### src/rtl/gio_int_pkg.sv
// Shared encodings for the GPIO interrupt controller: FSM states and default port addresses.
package gio_int_pkg;

  typedef enum logic [1:0] {
    IDLE    = 2'd0,
    ASSERT  = 2'd1,
    SERVICE = 2'd2
  } state_t;

  localparam logic [7:0] DEF_ADDR_MASK = 8'h10;
  localparam logic [7:0] DEF_ADDR_PEND = 8'h11;
  localparam logic [7:0] DEF_ADDR_ID   = 8'h12;

endpackage

### src/rtl/gio_prio_enc.sv
// Fixed-priority encoder, lowest set index wins; purely combinational, no handshake.
module gio_prio_enc #(
  parameter int NSRC = 4
) (
  input  logic [NSRC-1:0] req,
  output logic            valid,
  output logic [2:0]      idx
);

  always_comb begin
    valid = |req;
    idx   = 3'd0;
    // Scan downwards so the last hit, i.e. the lowest index, is kept.
    for (int i = NSRC - 1; i >= 0; i--) begin
      if (req[i]) idx = 3'(i);
    end
  end

endmodule

### src/rtl/gio_int_ctrl.sv
// Shares the PicoBlaze interrupt line between NSRC edge-triggered sources with mask/pending/ID registers.
// Edge to interrupt in two clocks, port_out one clock behind address; sources are never stalled.
module gio_int_ctrl
  import gio_int_pkg::*;
#(
  parameter int         NSRC      = 4,
  parameter logic [7:0] ADDR_MASK = DEF_ADDR_MASK,
  parameter logic [7:0] ADDR_PEND = DEF_ADDR_PEND,
  parameter logic [7:0] ADDR_ID   = DEF_ADDR_ID
) (
  input  logic            clk,
  input  logic            rst,
  input  logic [7:0]      address,
  input  logic [7:0]      value_in,
  input  logic            wen,
  input  logic            ren,
  output logic [7:0]      port_out,
  input  logic [NSRC-1:0] irq_in,
  output logic            interrupt,
  input  logic            int_ack
);

  state_t            state, state_nxt;
  logic [NSRC-1:0]   irq_d, pending, mask, rise, eligible;
  logic [NSRC-1:0]   w1c_clr, ack_clr, pending_nxt;
  logic [2:0]        active_id, win_idx;
  logic              win_vld;
  logic              wr_mask, wr_pend, wr_id, ack_fire;
  logic [7:0]        rd_dat;
  logic              unused_ok;

  // Reads are side-effect free, so the read strobe carries no information here.
  assign unused_ok = ^{ren, value_in};

  assign wr_mask  = wen && (address == ADDR_MASK);
  assign wr_pend  = wen && (address == ADDR_PEND);
  assign wr_id    = wen && (address == ADDR_ID);
  assign ack_fire = (state == ASSERT) && int_ack;

  assign rise     = irq_in & ~irq_d;
  assign eligible = pending & mask;
  assign w1c_clr  = wr_pend ? value_in[NSRC-1:0] : '0;

  always_comb begin
    ack_clr = '0;
    for (int i = 0; i < NSRC; i++) begin
      ack_clr[i] = ack_fire && (active_id == 3'(i));
    end
  end

  // New edges are OR-ed in last so a simultaneous set beats any clear.
  assign pending_nxt = (pending & ~w1c_clr & ~ack_clr) | rise;

  gio_prio_enc #(.NSRC(NSRC)) u_prio (
    .req   (eligible),
    .valid (win_vld),
    .idx   (win_idx)
  );

  always_ff @(posedge clk or posedge rst) begin
    if (rst) begin
      irq_d     <= '0;
      pending   <= '0;
      mask      <= '0;
      active_id <= 3'd0;
      port_out  <= 8'h00;
    end else begin
      irq_d    <= irq_in;
      pending  <= pending_nxt;
      port_out <= rd_dat;
      if (wr_mask) mask <= value_in[NSRC-1:0];
      // active_id only moves on the IDLE->ASSERT hand-off and is frozen afterwards.
      if ((state == IDLE) && win_vld) active_id <= win_idx;
    end
  end

  always_ff @(posedge clk or posedge rst) begin
    if (rst) state <= IDLE;
    else     state <= state_nxt;
  end

  always_comb begin
    state_nxt = state;
    unique case (state)
      IDLE:    if (win_vld)  state_nxt = ASSERT;
      ASSERT:  if (int_ack)  state_nxt = SERVICE;
      SERVICE: if (wr_id)    state_nxt = IDLE;
      default:               state_nxt = IDLE;
    endcase
  end

  always_comb begin
    interrupt = (state == ASSERT);
  end

  always_comb begin
    rd_dat = 8'h00;
    if (address == ADDR_MASK)      rd_dat[NSRC-1:0] = mask;
    else if (address == ADDR_PEND) rd_dat[NSRC-1:0] = pending;
    else if (address == ADDR_ID)   rd_dat = {(state == SERVICE), 4'b0000, active_id};
  end

endmodule

### config.mk
export PLATFORM = ihp-sg13g2
export DESIGN_NAME = gio_int_ctrl
export DESIGN_NICKNAME = d
export VERILOG_FILES = /design/src/rtl/gio_int_pkg.sv /design/src/rtl/gio_prio_enc.sv /design/src/rtl/gio_int_ctrl.sv
export SDC_FILE = /design/constraint.sdc
export NUM_CORES = 1
export LEC_CHECK = 0
export BUFFER_PORTS_ARGS = -buffer_cell sg13g2_buf_2
export CAP_MARGIN = 5
export CORE_MARGIN = 20
export CORE_UTILIZATION = 44
export DETAILED_ROUTE_END_ITERATION = 10
export PLACE_DENSITY = 0.69
export SYNTH_ARGS = -nofsm -noshare
export SYNTH_HDL_FRONTEND = slang
export SYNTH_SLANG_ARGS = --single-unit
### constraint.sdc
create_clock -name clk -period 2.56 [get_ports clk]
set_input_delay 0.256 -clock clk [delete_from_list [all_inputs] [get_ports clk]]
set_output_delay 0.256 -clock clk [all_outputs]
set_load 0.01 [all_outputs]
==> results.md, run 1 <==
* Status: complete, no violations
* Initial antenna violation count at 0
* Synthesized flop and latch total at 21
* Clk sinks at 21
* Final WL at a little over 3 mm
* Number of global-route vias before repair at 803
* Critical path class: in2reg
* Synth Warn # at 1
* Register area share after synthesis at 58.3%
* Clock transition at path regs at 0.06 ns
* WP data required at ~2.6 ns
* Cts bufs inserted at 5
* Layout cell share with drive strength beyond 1 at 23.7%
* Via-to-Cell Ratio at roughly 5.7
* Hold crit path type: in2reg
* First-pass DRT Iterations at 3
* Antenna Violating Nets Remaining at 0
* Internal power at around 0.6 mW
* Critical path arrival at around 1.2 ns
* Core footprint at approximately 3800 sq um
* Max_slew headroom at between 80% and 90%
* Reg2reg start: state[0]
* Nets at between 150 and 200
* Num rows at 16
* Crit path capture type: flop
* Die height at slightly above 100 um
* Worst-Margin Slew at roughly 0.32 ns
* Routed length per instance at ~24 um
* Top cells by count, synth: 21 x dfrbpq_1, 12 x nand2_1, 11 x nor2_1, 10 x o21ai_1, 7 x mux2_1
* Initial Util at a little under half
* Max Clk Rate at roughly 0.9 GHz
* # Post-CTS Setup Buffers at 0
* Clk network pwr share at between 15 and 20%
* Total number of vias at about 750
* PD cells at roughly 360 nW/um^2
* Skew final at roughly 0.0037 ns
* All-Layer GR Usage at approximately 4.3%
* Chip width at about 100 um
* CTS H-tree lvls at 2
* Combinational Power Share at 13.9%
* Distinct cells, synth at 21
* Post-CTS sizing at 0
* Slowest cell on crit path: nand4_1
* First-pass GRT wire length at approximately 4.9 mm
* CP Launch Type: primary input
* DRC at 0
* Pin count of the biggest net entering global routing at 9
* Die ar. at 10700 sq um
* Min-delay src: irq_in[1]
* TNS Setup at 0 ns
* Fin area at about 2000 sq um
* Grt ovf at 0
* Max clock buf depth at 2
* IO Count at 34
* Port Buffers at 25
* Setup Viol. Count Final at 0
* Clock Tree Root: buf_2
* Worst Path Max Fanout at 6
* Unrepaired setup endpoints after global routing: false
* Area grow syn2layout at 15.5%
* Share of power burned in registers at slightly above 70%
* Leakage at ~120 nW
* Final slew viol count at 0
* Placer Congestion at ~0.55
* Max IR drop VDD at 0.00305 V
* CTS Hold Bufs at 0
* Detailed router's first-iteration violation count at 25
* CP max stage delay at approximately 0.32 ns
* Placed inst area at 1980 sq um
* HPWL after DPL at roughly 2.5 mm
* # Taps at 0
* Ranking of synthesized cells by area: dfrbpq_1 58%, mux2_1 7.2%, o21ai_1 5.1%
* Hold_ws at about 0.15 ns
* Period utilisation layout at between 40% and 50%
* Top-count cell post-synth: dfrbpq_1
* Area of the mapped netlist at 1760 sq um
* Switch Pwr at roughly 0.15 mW
* Cells after synthesis at 99
* Avg Cell Area, Syn at roughly 18 sq um
* CTS tree: done
* Final Hold Vio Count at 0
* Critical Path Source: address[7]
* Top-area cell type share of the netlist area at 58.3%
* CP Cell Sequence: buf_2 > nor2_1 > nand4_1 > or3_1 > mux2_1
* Clock Latency Late Sink at 0.19 ns
* Fraction of power spent switching nets at roughly a fifth
* Pins over their fanout limit at 0
* Minimum clock period at about 1.1 ns
* Antenna Cells at 0
* Max Cap Violations at 0
* Top_reg_cell synth: dfrbpq_1
* Final Core Density at between 50% and 60%
* Dominant cell type by area after synthesis: dfrbpq_1
[power groups by stage]
stage | logic [mW] | clock network [mW] | registers, mW
floorplan | 0.0747 | 0 | 0.520
finish | 0.102 | 0.112 | 0.521
detailed placement | 0.103 | 0 | 0.529
global route | 0.114 | 0.130 | 0.526
global placement | 0.100 | 0 | 0.528
CTS | 0.104 | 0.117 | 0.521
[state kept, by name, summed over array words and instances, names as in the netlist]
signal / cells
active_id: 2
irq_d: 4
mask: 4
pending: 4
port_out: 5
state: 2
[layer usage]
layer / part of all wire, % / up-vias / track usage, % / wire length, um
Metal2: 52 / 337 / 10.6 / 1620
Metal1: - / 408 / - / -
Metal3: 47 / 4 / 7.06 / 1450
Metal4: 0.55 / 0 / 0 / 17
Metal5: 0 / - / 0 / 0
[worst paths after layout]
check	slack [ns]	endpoint	depth (start not counted)
worst min-delay path	0.15	irq_d[1]	1
worst max-delay path	1.47	mask[1]	5
worst min register to register	0.29	state[0]	1
min in group asynchronous	0.38	pending[1]	2
max in group asynchronous	1.88	irq_d[3]	3
worst max register to register	1.64	pending[1]	4
[critical path, delay by kind of cell]
kind	cells	cell delay [ns]
AND/OR/NAND/NOR	3	0.70
buffers and inverters	1	0.06
multiplexers	1	0.16
[per-stage QoR]
| step | worst slack (ns) | std cells | total power [mW] |
|---|---|---|---|
| 2_1_floorplan | 1.48 | 101 | 0.595 |
| 3_3_place_gp | 1.25 | 123 | 0.628 |
| 3_5_place_dp | 1.27 | 123 | 0.631 |
| 4_1_cts | 1.47 | 131 | 0.741 |
| 5_1_grt | 1.41 | 131 | 0.770 |
| 6_report | 1.47 | 131 | 0.736 |
[final cells by class]
class                      instances  area, sq um
sequential                        21         1030
timing repair buffer              27          241
clock buffer                       5         45.4
inverter                           4         21.8
fill                             231         1770
tie                                3         21.8
clock inverter                     3         16.3
multi-input combinational         68          662
[logic make-up (layout without fill, tap and decap cells)]
logic type             after synthesis  in the layout  synth area share, %
AOI/OAI and AO/OA                   18             18                 9.76
DFF                                 21             21                 58.3
and+or+nand+nor                     43             43                 20.6
buffers and inverters                9             39                 3.70
muxes                                7              7                 7.20
other                                1              3                0.412
[placed cells by master, fill, tap and decap left out]
| cell | netlist | final |
|---|---|---|
| nor2_1 | 11 | 11 |
| nand3b_1 | 1 | 1 |
| inv_1 | 4 | 7 |
| buf_2 | 0 | 30 |
| buf_1 | 4 | 2 |
| nand2b_1 | 5 | 5 |
| nor2b_1 | 3 | 3 |
| a22oi_1 | 5 | 5 |
| or3_1 | 1 | 1 |
| dfrbpq_1 | 21 | 21 |
| and2_1 | 2 | 2 |
| tielo | 1 | 3 |
| o21ai_1 | 10 | 10 |
| nor3_1 | 2 | 2 |
| nor4_1 | 1 | 1 |
| nor2b_2 | 1 | 1 |
| nand3_1 | 3 | 3 |
| a21oi_1 | 3 | 3 |
| nand4_1 | 1 | 1 |
| mux2_1 | 7 | 7 |
| nand2_1 | 12 | 12 |
(Power assumes the default switching activity.)
==> inputs of run 2 (changes only) <==
--- a/config.mk
+++ b/config.mk
@@ -5,6 +5,7 @@
 export SDC_FILE = /design/constraint.sdc
 export NUM_CORES = 1
 export LEC_CHECK = 0
+export ABC_AREA = 1
 export BUFFER_PORTS_ARGS = -buffer_cell sg13g2_buf_2
 export CAP_MARGIN = 5
 export CORE_MARGIN = 20
==> constraint.sdc (replaced) <==
create_clock -name clk -period 1 [get_ports clk]
set_input_delay 0.1 -clock clk [delete_from_list [all_inputs] [get_ports clk]]
set_output_delay 0.1 -clock clk [all_outputs]
set_load 0.01 [all_outputs]
==> run 2 against run 1 <==
Against the previous run: final cell count up 21%; clock skew up 0.0047 ns; count of clock-buffer cells in the layout unchanged; non-clock buffer count up 5; total power rose to 2.7 times the previous value; setup slack worse by 1.3 ns; core utilization up 2.9 points; die area up 1.1%.
==> results.md, run 2 <==
* Total number of vias at 800 (was 749)
* Via-to-Cell Ratio at 5.06 (was 5.72)
* Minimum clock period at roughly 0.86 ns
* HPWL after DPL at 2.47 mm (was 2.54 mm)
* Min-delay src: value_in[0] (was irq_in[1])
* Synth Warn # at 1 (unchanged)
* Clock Latency Late Sink at 0.20 ns (was 0.19 ns)
* First-pass DRT Iterations at 4 (was 3)
* Number of global-route vias before repair at 845 (was 803)
* Internal power at 1.54 mW (was 0.587 mW)
* Max Clk Rate at 1.17 GHz
* Chip width at 104 um (was 103 um)
* Initial Util at 46.8% (was 46.4%)
* Area grow syn2layout at 20.5% (was 15.5%)
* Reg2reg start: state[0] (unchanged)
* Antenna Cells at 0 (unchanged)
* Distinct cells, synth at 17 (was 21)
* Port Buffers at 25 (unchanged)
* Pre-CTS setup slack at 0.107 ns (was 1.27 ns)
* Nets at 182 (was 155)
* Most common cell after layout, fill and taps aside: buf_2 (unchanged)
* Clock transition at path regs at 0.07 ns (was 0.06 ns)
* Status: complete, no violations (unchanged)
* Final WL at 3.06 mm (was 3.09 mm)
* Worst Path Max Fanout at 3 (was 6)
* CTS H-tree lvls at 2 (unchanged)
* Setup Viol. Count Final at 0 (unchanged)
* Switch Pwr at 0.423 mW (was 0.149 mW)
* Pin count of the biggest net entering global routing at 9 (unchanged)
* Placed insts at 146 (was 123)
* Layout cell share with drive strength beyond 1 at 22.8% (was 23.7%)
* Clock Tree Root: buf_2 (unchanged)
* IO Count at 34 (unchanged)
* Hold_ws at 0.0773 ns (was 0.150 ns)
* Skew final at 0.00835 ns (was 0.00368 ns)
* Worst-Margin Slew at 0.204 ns (was 0.320 ns)
* Initial antenna violation count at 0 (unchanged)
* Critical path class: reg2reg (was in2reg)
* Max clock buf depth at 2 (unchanged)
* WP data required at 1.09 ns (was 2.64 ns)
* Final slew viol count at 0 (unchanged)
* Top-area cell type share of the netlist area at 57.3% (was 58.3%)
* Cells after synthesis at 119 (was 99)
* Routed length per instance at 19.3 um (was 23.5 um)
* Max Cap Violations at 0 (unchanged)
* CTS tree: done (unchanged)
* Fin cells at 158 (was 131)
* Max_slew headroom at 91.9% (was 87.2%)
* TNS Setup at 0 ns (unchanged)
* Pins over their fanout limit at 0 (unchanged)
* Synthesized flop and latch total at 21 (unchanged)
* Avg Cell Area, Syn at 15.1 sq um (was 17.8 sq um)
* Dominant cell type by area after synthesis: dfrbpq_1 (unchanged)
* Fin area at 2160 sq um (was 2040 sq um)
* Clk sinks at 21 (unchanged)
* Post-CTS sizing at 0 (unchanged)
* CP Launch Type: flop (was primary input)
* Cts bufs inserted at 5 (unchanged)
* Core footprint at 3830 sq um (was 3800 sq um)
* DRC at 0 (unchanged)
* Detailed router's first-iteration violation count at 44 (was 25)
* Commonest cells after routing, fill and taps aside: 30 x buf_2, 26 x nand2_1, 21 x dfrbpq_1 (was 30 x buf_2, 21 x dfrbpq_1, 12 x nand2_1)
* PD cells at 908 nW/um^2 (was 361 nW/um^2)
* Critical Path Source: state[0] (was address[7])
* Top cells by count, synth: 26 x nand2_1, 21 x dfrbpq_1, 16 x inv_1, 13 x nor2_1, 9 x a21oi_1 (was 21 x dfrbpq_1, 12 x nand2_1, 11 x nor2_1, 10 x o21ai_1, 7 x mux2_1)
* Die height at 104 um (was 103 um)
* Top reg by flops: port_out (unchanged)
* Final Hold Vio Count at 0 (unchanged)
* Fraction of power spent switching nets at 21.5% (was 20.2%)
* First-pass GRT wire length at 4.99 mm (was 4.88 mm)
* Placer Congestion at 0.490 (was 0.550)
* Final WS setup at 0.142 ns (was 1.47 ns)
* Critical path arrival at 0.95 ns (was 1.17 ns)
* Die ar. at 10800 sq um (was 10700 sq um)
* Unrepaired setup endpoints after global routing: false (unchanged)
* Ranking of synthesized cells by area: dfrbpq_1 57%, nand2_1 11%, nor2_1 5.3% (was dfrbpq_1 58%, mux2_1 7.2%, o21ai_1 5.1%)
* Pwr Total at 1.96 mW (was 0.736 mW)
* Antenna Violating Nets Remaining at 0 (unchanged)
* Combinational Power Share at 17.4% (was 13.9%)
* Placed inst area at 2040 sq um (was 1980 sq um)
* Share of power burned in registers at 68.0% (was 70.9%)
* Area of the mapped netlist at 1790 sq um (was 1760 sq um)
* Leakage at 113 nW (was 117 nW)
* Grt ovf at 0 (unchanged)
* Max IR drop VDD at 0.00688 V (was 0.00305 V)
* Hold crit path type: in2reg (unchanged)
* Final Core Density at 56.4% (was 53.6%)
* Top-count cell post-synth: nand2_1 (was dfrbpq_1)
* Clk network pwr share at 14.6% (was 15.2%)
* Num rows at 16 (unchanged)
* All-Layer GR Usage at 4.39% (was 4.31%)
* Period utilisation layout at between 80% and 90%
* Top_reg_cell synth: dfrbpq_1 (unchanged)
* Largest register FFs at 5 (unchanged)
* Crit path capture type: flop (unchanged)
* # Taps at 0 (unchanged)
* Register area share after synthesis at 57.3% (was 58.3%)
run 2: power groups by stage:
stage / logic (mW) / clock network [mW] / registers (mW)
2_1_floorplan: 0.236 / 0 / 1.34
3_3_place_gp: 0.324 / 0 / 1.35
3_5_place_dp: 0.332 / 0 / 1.35
4_1_cts: 0.342 / 0.296 / 1.34
5_1_grt: 0.398 / 0.325 / 1.35
6_report: 0.341 / 0.287 / 1.34
run 2: area by class of cell:
type,instances,area (sq um)
clock buffers,5,45.4
clock inverters,3,16.3
fillers,227,1670
inverters,17,94.3
multi-input cells,77,642
flip-flops and latches,21,1030
tie cells,3,21.8
repair buffers,32,314
run 2: kinds of logic (layout without fill, tap and decap cells):
family                 Yosys count  after routing  share of synthesized area [%]
other                            1              3                          0.404
buffers and inverters           20             57                           6.47
AND/OR/NAND/NOR                 61             61                           27.7
flip-flops                      21             21                           57.3
AO/OA/AOI/OAI                   16             16                           8.09
run 2: worst paths after layout:
check                      slack, ns  depth (start not counted)     endpoint
setup reg to reg                0.14                          7   pending[1]
hold / removal                  0.08                          3      mask[0]
hold reg to reg                 0.31                          2   pending[2]
max in group asynchronous       0.51                          3  port_out[0]
min in group asynchronous       0.21                          2   pending[2]
setup / recovery                0.14                          7   pending[1]
run 2: worst max-delay path, cell delays in order, from the launching register on:
cell and delay, ns:
dfrbpq_1 0.20, inv_1 0.04, nor2_1 0.10, nand2_1 0.11, nor2_1 0.12, a21oi_1 0.10
nand2_1 0.05, nand2_1 0.04
run 2: repair_timing:
action,4_1_cts,5_1_grt
hold endpoints to repair,4,0
hold buffers,4,0
setup buffers,0,0
run 2: per-layer routing:
layer	wire length, um	GRT usage [%]	vias up
Metal1	-	-	456
Metal2	1700	11.0	331
Metal3	1280	7.10	13
Metal4	76	0	0
Metal5	0	0	-
==> inputs of run 3 (changes only) <==
--- a/config.mk
+++ b/config.mk
@@ -11,7 +11,8 @@
 export CORE_MARGIN = 20
 export CORE_UTILIZATION = 44
 export DETAILED_ROUTE_END_ITERATION = 10
-export PLACE_DENSITY = 0.69
+export PLACE_DENSITY = 0.68
 export SYNTH_ARGS = -nofsm -noshare
 export SYNTH_HDL_FRONTEND = slang
+export SYNTH_HIERARCHICAL = 1
 export SYNTH_SLANG_ARGS = --single-unit
==> run 3 against run 2 <==
Against the previous run: wire length grew 7.8%; first-iteration DRC count shrank 14%; flip-flop and latch count grew 1; global-route usage grew 0.086 points; area after synthesis grew 9.5%; largest cell class unchanged; highest routed layer unchanged.
==> results.md, run 3 <==
* Max_slew headroom at 91.1% (was 91.9%)
* Grt ovf at 0 (unchanged)
* Nets at 198 (was 182)
* Final WL at 3.30 mm (was 3.06 mm)
* Avg Cell Area, Syn at 14.6 sq um (was 15.1 sq um)
* Clk sinks at 22 (was 21)
* Port Buffers at 25 (unchanged)
* # Taps at 0 (unchanged)
* Worst Path Max Fanout at 5 (was 3)
* DRC at 0 (unchanged)
* Commonest cells after routing, fill and taps aside: 39 x nand2_1, 31 x buf_2, 22 x dfrbpq_1 (was 30 x buf_2, 26 x nand2_1, 21 x dfrbpq_1)
* Via-to-Cell Ratio at 5.07 (was 5.06)
* Leakage at 115 nW (was 113 nW)
* Hold crit path type: in2reg (unchanged)
* Max clock buf depth at 2 (unchanged)
* Minimum clock period at 0.902 ns (was 0.858 ns)
* All-Layer GR Usage at 4.48% (was 4.39%)
* Critical path class: reg2reg (unchanged)
* Clock transition at path regs at 0.07 ns (about the same)
* Dominant cell type by area after synthesis: dfrbpq_1 (unchanged)
* Max IR drop VDD at 0.00727 V (was 0.00688 V)
* CTS H-tree lvls at 2 (unchanged)
* Setup Viol. Count Final at 0 (unchanged)
* Layout cell share with drive strength beyond 1 at 23.1% (was 22.8%)
* Post-CTS sizing at 0 (unchanged)
* Final slew viol count at 0 (unchanged)
* Total number of vias at 877 (was 800)
* IO Count at 34 (unchanged)
* Synthesized flop and latch total at 22 (was 21)
* Final Hold Vio Count at 0 (unchanged)
* Initial antenna violation count at 0 (unchanged)
* Max Clk Rate at 1.11 GHz (was 1.17 GHz)
* Unrepaired setup endpoints after global routing: false (unchanged)
* Pins over their fanout limit at 0 (unchanged)
* Synth Warn # at 4 (was 1)
* Fillers at 225 (was 227)
* Routed length per instance at 19.1 um (was 19.3 um)
* Placer Congestion at 0.490 (about the same)
* Pre-CTS setup slack at 0.0945 ns (was 0.107 ns)
* Status: complete, no violations (unchanged)
* Antenna Cells at 0 (unchanged)
* Clock Latency Late Sink at 0.19 ns (was 0.20 ns)
* Ranking of synthesized cells by area: dfrbpq_1 55%, nand2_1 14%, nand3_1 6.5% (was dfrbpq_1 57%, nand2_1 11%, nor2_1 5.3%)
* PD cells at 813 nW/um^2 (was 908 nW/um^2)
* Worst-Margin Slew at 0.223 ns (was 0.204 ns)
* Max Cap Violations at 0 (unchanged)
* HPWL after DPL at 2.71 mm (was 2.47 mm)
* Largest register FFs at 5 (unchanged)
* Distinct cells, synth at 17 (unchanged)
* TNS Setup at 0 ns (unchanged)
* Top_reg_cell synth: dfrbpq_1 (unchanged)
* Area of the mapped netlist at 1960 sq um (was 1790 sq um)
* Final WS setup at 0.0978 ns (was 0.142 ns)
* CP Launch Type: flop (unchanged)
* Cells after synthesis at 135 (was 119)
* Detailed router's first-iteration violation count at 38 (was 44)
* CTS tree: done (unchanged)
* Number of global-route vias before repair at 941 (was 845)
* Skew final at 0.00919 ns (was 0.00835 ns)
* Die height at 107 um (was 104 um)
* Register area share after synthesis at 54.8% (was 57.3%)
* Top reg by flops: port_out (unchanged)
* Critical path arrival at 0.99 ns (was 0.95 ns)
* First-pass DRT Iterations at 4 (unchanged)
* Area grow syn2layout at 19.3% (was 20.5%)
* Period utilisation layout at 90.2% (was 85.8%)
* Most common cell after layout, fill and taps aside: nand2_1 (was buf_2)
* Pwr Total at 1.91 mW (was 1.96 mW)
* Cts bufs inserted at 5 (unchanged)
* First-pass GRT wire length at 5.44 mm (was 4.99 mm)
* Num rows at 16 (unchanged)
* Clock Tree Root: buf_2 (unchanged)
* Core footprint at 4010 sq um (was 3830 sq um)
* Crit path capture type: flop (unchanged)
* Initial Util at 49.0% (was 46.8%)
* Die ar. at 11400 sq um (was 10800 sq um)
* Pin count of the biggest net entering global routing at 9 (unchanged)
* WP data required at 1.09 ns (about the same)
* Antenna Violating Nets Remaining at 0 (unchanged)
* Top-area cell type share of the netlist area at 54.8% (was 57.3%)
* Top-count cell post-synth: nand2_1 (unchanged)
* Top cells by count, synth: 39 x nand2_1, 22 x dfrbpq_1, 16 x inv_1, 14 x nand3_1, 9 x nor2_1 (was 26 x nand2_1, 21 x dfrbpq_1, 16 x inv_1, 13 x nor2_1, 9 x a21oi_1)
* Chip width at 107 um (was 104 um)
run 3: cell count changes after synthesis, sizes merged, moves of 3 or more:
cell / change
a21oi: -3
buf: +3
nand2: +13
nand3: +8
nor3: +3
o21ai: -7
run 3: worst max-delay path: stages (launching register included):
cell and delay, ns:
dfrbpq_1 0.20, inv_1 0.05, nor2_1 0.10, nand2_1 0.16, nor2_1 0.12, a21oi_1 0.09
nand2_1 0.05, nand2_1 0.04
run 3: where the power goes:
group	switching (mW)	internal [mW]	total [mW]
registers	0.0462	1.32	1.37
logic	0.148	0.112	0.260
clock network	0.175	0.106	0.281
run 3: what timing repair did:
action                     in CTS  in global routing
setup buffers                   0                  2
hold buffers                    4                  0
hold endpoints to repair        4                  0
setup endpoints to repair       0                  3
run 3: through the flow:
| step | hold WS (ns) | instances | utilization, % | instance area, sq um |
|---|---|---|---|---|
| 5_1_grt | 0.0521 | 173 | 58.5 | 2340 |
| 6_report | 0.0745 | 173 | 58.5 | 2340 |
| 3_3_place_gp | 0.198 | 161 | 55.1 | 2210 |
| 2_1_floorplan | 0.132 | 137 | - | 1980 |
| 3_5_place_dp | 0.200 | 161 | 55.1 | 2210 |
| 4_1_cts | 0.0597 | 172 | 58.2 | 2330 |
run 3: metal layers:
| metal | share of wire [%] | up-vias | GRT usage (%) | wire length, um |
|---|---|---|---|---|
| Metal5 | 0 | - | 0 | 0 |
| Metal4 | 1.7 | 0 | 0 | 56 |
| Metal3 | 47 | 10 | 7.47 | 1540 |
| Metal2 | 52 | 365 | 10.8 | 1700 |
| Metal1 | - | 502 | - | - |
run 3: path summary, 6_finish.rpt:
kind,start,end,slack [ns],depth (start not counted)
setup / recovery,state[0],pending[3],0.1,7
hold / removal,value_in[3],mask[3],0.07,3
setup reg to reg,state[0],pending[3],0.1,7
hold reg to reg,mask[2],mask[2],0.31,2
max in group asynchronous,rst,irq_d[1],0.50,3
min in group asynchronous,rst,irq_d[3],0.29,2
run 3: cell type report:
type,instances,area [sq um],area share (%)
clock buffers,5,45.4,1.93
clock inverters,2,10.9,0.464
inverters,16,87.1,3.72
multi-input cells,89,742,31.7
flip-flops and latches,22,1080,46.0
tie cells,4,29.0,1.24
repair buffers,35,352,15.0
run 3: cells by family after synthesis:
family                 share of synthesized area [%]
AOI/OAI and AO/OA                               3.42
other                                          0.739
DFF                                             54.8
buffers and inverters                           6.65
and+or+nand+nor                                 34.3
